## src/rtl/camera_pkg.sv

```systemverilog
// camera_pkg: capture FSM states and default sensor geometry shared by the capture block
package camera_pkg;
  typedef enum logic [1:0] {IDLE, WAIT_VS_HIGH, WAIT_VS_LOW, CAPTURE} cap_state_t;
  localparam int DEF_BYTES_PER_PIXEL = 2;
  localparam int DEF_H_PIXELS = 640;
  localparam int DEF_V_LINES = 480;
endpackage

```

## src/rtl/camera_capture_if.sv

```systemverilog
// camera_capture_if: sensor-side inputs and pixel/status outputs of camera_capture
interface camera_capture_if
  import camera_pkg::*;
#(
  parameter int BYTES_PER_PIXEL = DEF_BYTES_PER_PIXEL,
  parameter int H_PIXELS = DEF_H_PIXELS,
  parameter int V_LINES = DEF_V_LINES
);
  logic vsync_in;
  logic href_in;
  logic [7:0] p_data_in;
  logic arm_in;
  logic continuous_in;
  logic [8*BYTES_PER_PIXEL-1:0] pixel_data_out;
  logic pixel_valid_out;
  logic [$clog2(H_PIXELS+1)-1:0] hcount_out;
  logic [$clog2(V_LINES+1)-1:0] vcount_out;
  logic frame_done_out;
  logic busy_out;
  logic size_err_out;
  modport master (
    output vsync_in, href_in, p_data_in, arm_in, continuous_in,
    input pixel_data_out, pixel_valid_out, hcount_out, vcount_out, frame_done_out, busy_out, size_err_out
  );
  modport slave (
    input vsync_in, href_in, p_data_in, arm_in, continuous_in,
    output pixel_data_out, pixel_valid_out, hcount_out, vcount_out, frame_done_out, busy_out, size_err_out
  );
endinterface

```

## src/rtl/pixel_packer.sv

```systemverilog
// pixel_packer: collects BYTES_PER_PIXEL sensor bytes MSB-first and strobes the finished pixel
module pixel_packer #(
  parameter int BYTES_PER_PIXEL = 2
) (
  input logic clk,
  input logic rst,
  input logic clear,
  input logic en,
  input logic [7:0] data,
  output logic [8*BYTES_PER_PIXEL-1:0] pixel,
  output logic valid,
  output logic last
);
  localparam int IW = BYTES_PER_PIXEL > 1 ? $clog2(BYTES_PER_PIXEL) : 1;
  localparam logic [IW-1:0] LAST_IDX = IW'(BYTES_PER_PIXEL - 1);
  logic [IW-1:0] idx;
  logic [8*BYTES_PER_PIXEL-1:0] shift, merged;
  assign last = en && idx == LAST_IDX;
  // the incoming byte lands in its lane so the final byte completes the pixel combinationally
  always_comb begin
    merged = shift;
    merged[8*(BYTES_PER_PIXEL-1-int'(idx)) +: 8] = data;
  end
  always_ff @(posedge clk or posedge rst) begin
    if (rst) begin
      idx <= '0;
      shift <= '0;
      pixel <= '0;
      valid <= 1'b0;
    end else begin
      valid <= last;
      if (last) pixel <= merged;
      if (en) shift <= merged;
      if (clear || last) idx <= '0;
      else if (en) idx <= idx + 1'b1;
    end
  end
endmodule

```

## src/rtl/camera_capture.sv

```systemverilog
// camera_capture: armed single/continuous frame grabber for a vsync/href byte-serial sensor
module camera_capture
  import camera_pkg::*;
#(
  parameter int BYTES_PER_PIXEL = DEF_BYTES_PER_PIXEL,
  parameter int H_PIXELS = DEF_H_PIXELS,
  parameter int V_LINES = DEF_V_LINES
) (
  input logic p_clock_in,
  input logic rst_in,
  camera_capture_if.slave cam
);
  localparam int HW = $clog2(H_PIXELS + 1);
  localparam int VW = $clog2(V_LINES + 1);
  localparam logic [HW-1:0] H_MAX = HW'(H_PIXELS);
  localparam logic [VW-1:0] V_MAX = VW'(V_LINES);
  cap_state_t state;
  logic [HW-1:0] hcount;
  logic [VW-1:0] vcount;
  logic href_d, capturing, store, fall, last;
  // vsync overrides href: a byte arriving with vsync high is never stored
  assign capturing = state == CAPTURE && !cam.vsync_in;
  assign store = capturing && cam.href_in;
  assign fall = capturing && href_d && !cam.href_in;
  assign cam.busy_out = state != IDLE;
  pixel_packer #(.BYTES_PER_PIXEL(BYTES_PER_PIXEL)) u_packer (
    .clk(p_clock_in),
    .rst(rst_in),
    .clear(!capturing || fall),
    .en(store),
    .data(cam.p_data_in),
    .pixel(cam.pixel_data_out),
    .valid(cam.pixel_valid_out),
    .last(last)
  );
  always_ff @(posedge p_clock_in or posedge rst_in) begin
    if (rst_in) begin
      state <= IDLE;
      hcount <= '0;
      vcount <= '0;
      href_d <= 1'b0;
      cam.hcount_out <= '0;
      cam.vcount_out <= '0;
      cam.frame_done_out <= 1'b0;
      cam.size_err_out <= 1'b0;
    end else begin
      href_d <= store;
      cam.frame_done_out <= 1'b0;
      if (last) begin
        cam.hcount_out <= hcount;
        cam.vcount_out <= vcount;
        hcount <= hcount == H_MAX ? H_MAX : hcount + 1'b1;
      end
      case (state)
        IDLE:
          if (cam.arm_in) begin
            state <= WAIT_VS_HIGH;
            cam.size_err_out <= 1'b0;
          end
        WAIT_VS_HIGH: if (cam.vsync_in) state <= WAIT_VS_LOW;
        WAIT_VS_LOW:
          if (!cam.vsync_in) begin
            state <= CAPTURE;
            hcount <= '0;
            vcount <= '0;
          end
        CAPTURE:
          if (cam.vsync_in) begin
            cam.frame_done_out <= 1'b1;
            if (vcount != V_MAX) cam.size_err_out <= 1'b1;
            state <= cam.continuous_in ? WAIT_VS_LOW : IDLE;
          end else if (fall) begin
            hcount <= '0;
            vcount <= vcount == V_MAX ? V_MAX : vcount + 1'b1;
            if (hcount != H_MAX) cam.size_err_out <= 1'b1;
          end
        default: state <= IDLE;
      endcase
    end
  end
endmodule
```

## src/flat_wrapper.sv

```systemverilog
// flat-port wrapper written by rule: the top's interface ports become plain ports
module camera_capture_flat import camera_pkg::*;
#(
  parameter int BYTES_PER_PIXEL = DEF_BYTES_PER_PIXEL,
  parameter int H_PIXELS = DEF_H_PIXELS,
  parameter int V_LINES = DEF_V_LINES
)
  (p_clock_in, rst_in, cam_vsync_in, cam_href_in, cam_p_data_in, cam_arm_in, cam_continuous_in, cam_pixel_data_out, cam_pixel_valid_out, cam_hcount_out, cam_vcount_out, cam_frame_done_out, cam_busy_out, cam_size_err_out);
  camera_capture_if #(.BYTES_PER_PIXEL(BYTES_PER_PIXEL), .H_PIXELS(H_PIXELS), .V_LINES(V_LINES)) cam_i ();
  input logic p_clock_in;
  input logic rst_in;
  input wire logic [$bits(cam_i.vsync_in)-1:0] cam_vsync_in;
  input wire logic [$bits(cam_i.href_in)-1:0] cam_href_in;
  input wire logic [$bits(cam_i.p_data_in)-1:0] cam_p_data_in;
  input wire logic [$bits(cam_i.arm_in)-1:0] cam_arm_in;
  input wire logic [$bits(cam_i.continuous_in)-1:0] cam_continuous_in;
  output wire logic [$bits(cam_i.pixel_data_out)-1:0] cam_pixel_data_out;
  output wire logic [$bits(cam_i.pixel_valid_out)-1:0] cam_pixel_valid_out;
  output wire logic [$bits(cam_i.hcount_out)-1:0] cam_hcount_out;
  output wire logic [$bits(cam_i.vcount_out)-1:0] cam_vcount_out;
  output wire logic [$bits(cam_i.frame_done_out)-1:0] cam_frame_done_out;
  output wire logic [$bits(cam_i.busy_out)-1:0] cam_busy_out;
  output wire logic [$bits(cam_i.size_err_out)-1:0] cam_size_err_out;
  assign cam_i.vsync_in = cam_vsync_in;
  assign cam_i.href_in = cam_href_in;
  assign cam_i.p_data_in = cam_p_data_in;
  assign cam_i.arm_in = cam_arm_in;
  assign cam_i.continuous_in = cam_continuous_in;
  assign cam_pixel_data_out = cam_i.pixel_data_out;
  assign cam_pixel_valid_out = cam_i.pixel_valid_out;
  assign cam_hcount_out = cam_i.hcount_out;
  assign cam_vcount_out = cam_i.vcount_out;
  assign cam_frame_done_out = cam_i.frame_done_out;
  assign cam_busy_out = cam_i.busy_out;
  assign cam_size_err_out = cam_i.size_err_out;
  camera_capture #(.BYTES_PER_PIXEL(BYTES_PER_PIXEL), .H_PIXELS(H_PIXELS), .V_LINES(V_LINES)) u_core (.p_clock_in(p_clock_in), .rst_in(rst_in), .cam(cam_i));
endmodule
```

## config.mk

```make
export PLATFORM = ihp-sg13g2
export DESIGN_NAME = camera_capture_flat
export DESIGN_NICKNAME = d
export VERILOG_FILES = /design/src/rtl/camera_pkg.sv /design/src/rtl/camera_capture_if.sv /design/src/rtl/pixel_packer.sv /design/src/rtl/camera_capture.sv /design/src/flat_wrapper.sv
export SDC_FILE = /design/constraint.sdc
export NUM_CORES = 1
export LEC_CHECK = 0
export ABC_CLOCK_PERIOD_IN_PS = 1600
export BUFFER_PORTS_ARGS = -buffer_cell sg13g2_buf_1
export CORE_ASPECT_RATIO = 0.6
export CORE_UTILIZATION = 40
export DETAILED_ROUTE_END_ITERATION = 12
export SETUP_SLACK_MARGIN = 0.05
export SLEW_MARGIN = 20
export SYNTH_ARGS = -nofsm -noshare
export SYNTH_HDL_FRONTEND = slang
export SYNTH_SLANG_ARGS = --single-unit
```

## constraint.sdc

```tcl
create_clock -name p_clock_in -period 1.6 [get_ports p_clock_in]
set_clock_uncertainty 0.05 [all_clocks]
set_input_delay 0.24 -clock p_clock_in [delete_from_list [all_inputs] [get_ports p_clock_in]]
set_output_delay 0.24 -clock p_clock_in [all_outputs]
set_load 0.01 [all_outputs]
```

### Word level (Yosys, flattened, before mapping)

Cells that the tools add are included.

* register bits: 77
* bits of input ports: 14
* output and inout port bits: 39

* multiplexer cells: 28
* add/subtract/negate cells: 5
* reductions and logical operators: 18
* equal/unequal tests: 16
* shift-type cells: 2

Operators by type and width (count)
* $mux W10: 5
* $mux W9: 4
* $neg A5 Y33: 1
* $shift A8 B33 Y16 const A: 1
* $shiftx A8 B33 Y16: 1
* $pmux W10 S2: 1
* $pmux W9 S2: 1
* $bwmux W16: 1
* $add A10 B1 Y10 const B: 1
* $eq A10 B10 Y1 const B: 1
* $mux W2: 5
* $ne A10 B10 Y1 const B: 1
* $ne A2 B2 Y1 const B: 5
* $add A9 B1 Y9 const B: 1
* $eq A9 B9 Y1 const B: 1
* $mux W1: 9
* $ne A9 B9 Y1 const B: 1
* $pmux W2 S4: 1
* $reduce_and A4 Y1: 2
* $reduce_bool A2 Y1: 4
* $ne A3 B3 Y1 const B: 2
* $logic_and A1 B1 Y1: 5
* $reduce_and A5 Y1: 1
* $eq A2 B2 Y1 const B: 2
* 9 further kinds: 12

### Depth between registers and ports, before layout

* depth in word-level cells: 8
* mapped depth: 7
* mapped depth without buffers: 5

### Modules after synthesis

Synthesis repeated with hierarchy kept, for this count alone.

* cell total of the unflattened synthesis: 242
* area, all modules: 5425.0 µm²

Modules (own cells, without submodules)
* camera_capture: cells an instance 183, seq. area each 2106.5 µm², area an instance 3597.9 µm², times used 1
* pixel_packer: cells an instance 59, seq. area each 1273.7 µm², area an instance 1827.1 µm², times used 1

### Worst setup path before layout

Ideal clock, no wire load.

* path kind: input port to flip-flop
* from: input port cam_vsync_in
* to: register u_core.hcount[9]
* path slack: 508 ps
* path buffers: 1
* data arrival time: 920 ps
* required time: 1428 ps
* stages: 5
* setup time: 122 ps
* cells stage by stage: nand3b_1 buf_2 nor3_1 and3_1 mux2_1

* word-level cells in the longest chain between the ends: 8

RTL lines
* from (decl): RTL line flat_wrapper.sv:12 `input wire logic [$bits(cam_i.vsync_in)-1:0] cam_vsync_in;`
* $logic_not A1 Y1: RTL line camera_capture.sv:22 `assign capturing = state == CAPTURE && !cam.vsync_in;`
* $logic_and A1 B1 Y1: RTL line camera_capture.sv:22
* $logic_and A1 B1 Y1: RTL line camera_capture.sv:23 `assign store = capturing && cam.href_in;`
* $logic_and A1 B1 Y1: RTL line pixel_packer.sv:18 `assign last = en && idx == LAST_IDX;`
* $mux W10: RTL line camera_capture.sv:49 `if (last) begin`
* $mux W10: RTL line camera_capture.sv:72 `end else if (fall) begin`
* $mux W10: RTL line camera_capture.sv:68 `if (cam.vsync_in) begin`
* $pmux W10 S2 (*): RTL line camera_capture.sv:54 `case (state)`
* to (signal assigned): RTL line camera_capture.sv:52 `hcount <= hcount == H_MAX ? H_MAX : hcount + 1'b1;`
* to (decl): RTL line camera_capture.sv:18 `logic [HW-1:0] hcount;`

Mark *: on every way between the ends. The rest lies on a longest branch, timed or not.
A chain may end at the register's enable or synchronous reset.

### Worst setup path in the final report

* from: register u_core.state[1]
* to: register u_core.cam.hcount_out[5] (netlist name)

* word-level cells in the longest chain between the ends: 4

RTL lines
* from (decl): RTL line camera_capture.sv:17 `cap_state_t state;`
* from (signal assigned): RTL line camera_capture.sv:71 `state <= cam.continuous_in ? WAIT_VS_LOW : IDLE;`
* $eq A2 B2 Y1: RTL line camera_capture.sv:22
* $logic_and A1 B1 Y1: RTL line camera_capture.sv:22
* $logic_and A1 B1 Y1: RTL line camera_capture.sv:23
* $logic_and A1 B1 Y1: RTL line pixel_packer.sv:18

No other way between the ends.

==> flow_summary.ini <==
[run_status]
outcome = finished, violations left
violations = fanout limit

[setup_path]
crit_fanout = 8
reg2reg_from = u_core.state[1]$_DFFE_PP0P_
critPathLaunchType = flip-flop
r2r-end = u_core.cam.hcount_out[5]$_DFFE_PP0P_
rrSetupSlack_ns = 0.22
worstPathArrival_ns = 1.51
reg2reg_depth = 6
cp-end-kind = flip-flop
required_ns = 1.73
path_class = reg2reg

[synthesis]
ys_seq_area_share_pct = 60.6
syn_inst = 259
syn_area_um2 = 5580
synth-main-ff-cell = dfrbpq_1
ys_seq_elements = 69
synth_cell_type_count = 30
syn-num-nets = 273
synth.most_common_cell = dfrbpq_1
synthTopCellsByArea = dfrbpq_1, mux2_1, o21ai_1, nand2_1, a21oi_1
syn_area_per_cell_um2 = 21.5
synth_warnings = 1
synth_top_area_share_pct = 60.6
synth_commonest_cells = dfrbpq_1, mux2_1, o21ai_1, nand2_1, inv_1
yosysTopAreaCell = dfrbpq_1

[floorplan]
fp-row-count = 23
core_area_um2 = 13200
initial_core_util_pct = 42.2
die_h_um = 126
tapcell.inserted = 0
die_area_um2 = 23700
die_w_um = 187
io_pins = 53

[clocking]
cts-root-buf = buf_8
cts-resized-gates = 0
cts_buffers = 17
max-clock-path-buffers = 2
clock_sinks = 69
cts_setup_buffers = 0
htree_levels = 4
cts_tree = built
cts_hold_buf = 0
clkLatencyLatePin_ns = 0.29
clkTransAtPathRegs_ns = 0.03

[timing]
finalHoldViolCount = 0
rsz0062_at_grt = no
max_clock_freq_mhz = 724
setup_violations = 0
period_minus_slack_ns = 1.38
slew_headroom_pct = 84.1
worstMarginPinSlew_ns = 0.398
timing.final.crit_share_pct = 86.3
fanout_violations = 1
setup-tns-final_ns = 0
drv_slew = 0

[finish]
nets = 363
final_cell_count_no_fill = 358
seq_area_um2 = 3380
insertedDiodeCount = 0
fillerInstances = 715
multiInputGateArea_um2 = 1960
area_delta_synth_final_pct = 22.6
drive_gt1_share_pct = 8.94

[routing]
wl_per_cell_um = 27.1
initialDrtViolationCount = 92
ant_nets = 0
viasPerCell = 5.94
wl_um = 9710
route.detailed.drc = 0
dr.pass1.iters = 4
num_vias = 2125

[global_routing]
grt_pass1_wl_um = 15600
grt_max_degree = 17
grt.total_usage_pct = 5.90
antenna_found_initial = 0
grt_pass1_vias = 2343
grt.overflow.total = 0

[place]
place.gp.congestion = 0.500
dpl.cell_count = 330
portBuffers = 52
hpwl_um = 7400

[pwr]
p_leak_nw = 446
power_density_nw_per_um2 = 846
peakVddDrop_mv = 7.87

[hold_path]
hold_depth = 2
worstHoldPathType = in2reg
min_to = u_core.u_packer.pixel[6]$_DFFE_PP0P_
hold_start = cam_p_data_in[6]

[flow_run]
max-cap-violations = 0
cells by family (layout without fill, tap and decap cells):
logic type,Yosys count,in the layout,synth area share (%)
and+or+nand+nor,83,83,14.7
DFF,69,69,60.6
muxes,43,43,14.0
AOI/OAI and AO/OA,36,36,5.98
buffers and inverters,26,125,4.29
xor gates and xnor gates,2,2,0.520
report_power, final:
| group | internal [W] | switching, W |
|---|---|---|
| combinational | 0.000309 | 0.000333 |
| sequential | 0.00286 | 0.000164 |
| clock | 0.00151 | 0.000610 |
routing by layer:
| layer | track usage [%] | vias up | routed length (um) |
|---|---|---|---|
| Metal3 | 10.7 | 10 | 4960 |
| Metal2 | 13.2 | 957 | 4740 |
| Metal4 | 0 | 0 | 14 |
| Metal1 | - | 1158 | - |
| Metal5 | 0 | - | 0 |
worst max-delay path: stages, from the launching register on:
cell	delay [ns]
dfrbpq_1	0.26
nor2b_2	0.16
nand4_1	0.23
buf_1	0.17
buf_1	0.15
buf_2	0.13
mux2_1	0.13
state kept, by name, indices dropped and copies added, names as in the netlist:
register                   count
u_core.cam.frame_done_out      1
u_core.cam.hcount_out         10
u_core.cam.size_err_out        1
u_core.cam.vcount_out          9
u_core.hcount                 10
u_core.href_d                  1
u_core.state                   2
u_core.u_packer.idx            1
u_core.u_packer.pixel         16
u_core.u_packer.shift          8
u_core.u_packer.valid          1
u_core.vcount                  9
metrics by stage:
step                util, %  cell area, um^2  power [W]  hold WS (ns)  setup slack (ns)
finish                 51.7             6840    0.00579         0.101             0.219
global route           51.7             6840    0.00601        0.0796             0.115
CTS                    51.7             6840    0.00583        0.0835             0.216
detailed placement     45.6             6030    0.00369         0.230             0.210
global placement       45.6             6030    0.00367         0.223             0.268
floorplan                 -             5580    0.00344         0.238             0.504
placed cells by master (no fill, tap or decap), drive strengths merged:
master   n
nand2   19
and2     3
nand3    6
a21oi   12
inv     27
nand3b   6
o21ai   22
nor3     6
nor2b    7
or3      1
buf     98
mux2    43
nor2    14
dfrbpq  69
nor4     5
and4     2
nand4    7
or4      1
xnor2    2
and3     2
a21o     2
nand2b   4
worst max-delay path by stage:
stage | to | startpoint | slack (ns)
after floorplan | u_core.cam.frame_done_out$_DFF_PP0_ | rst_in | 0.50
after global placement | u_core.cam.hcount_out[6]$_DFFE_PP0P_ | cam_vsync_in | 0.27
after detailed placement | u_core.cam.hcount_out[5]$_DFFE_PP0P_ | cam_vsync_in | 0.21
after CTS | u_core.cam.hcount_out[8]$_DFFE_PP0P_ | u_core.state[1]$_DFFE_PP0P_ | 0.22
after global routing | u_core.cam.hcount_out[0]$_DFFE_PP0P_ | u_core.state[1]$_DFFE_PP0P_ | 0.11
final | u_core.cam.hcount_out[5]$_DFFE_PP0P_ | u_core.state[1]$_DFFE_PP0P_ | 0.22
area by class of cell:
class	count	share of cell area [%]
inverter	16	1.38
clock inverter	11	0.875
timing repair buffer	81	8.75
multi-input combinational	164	28.7
sequential	69	49.4
clock buffer	17	10.9
(Power assumes the default switching activity.)
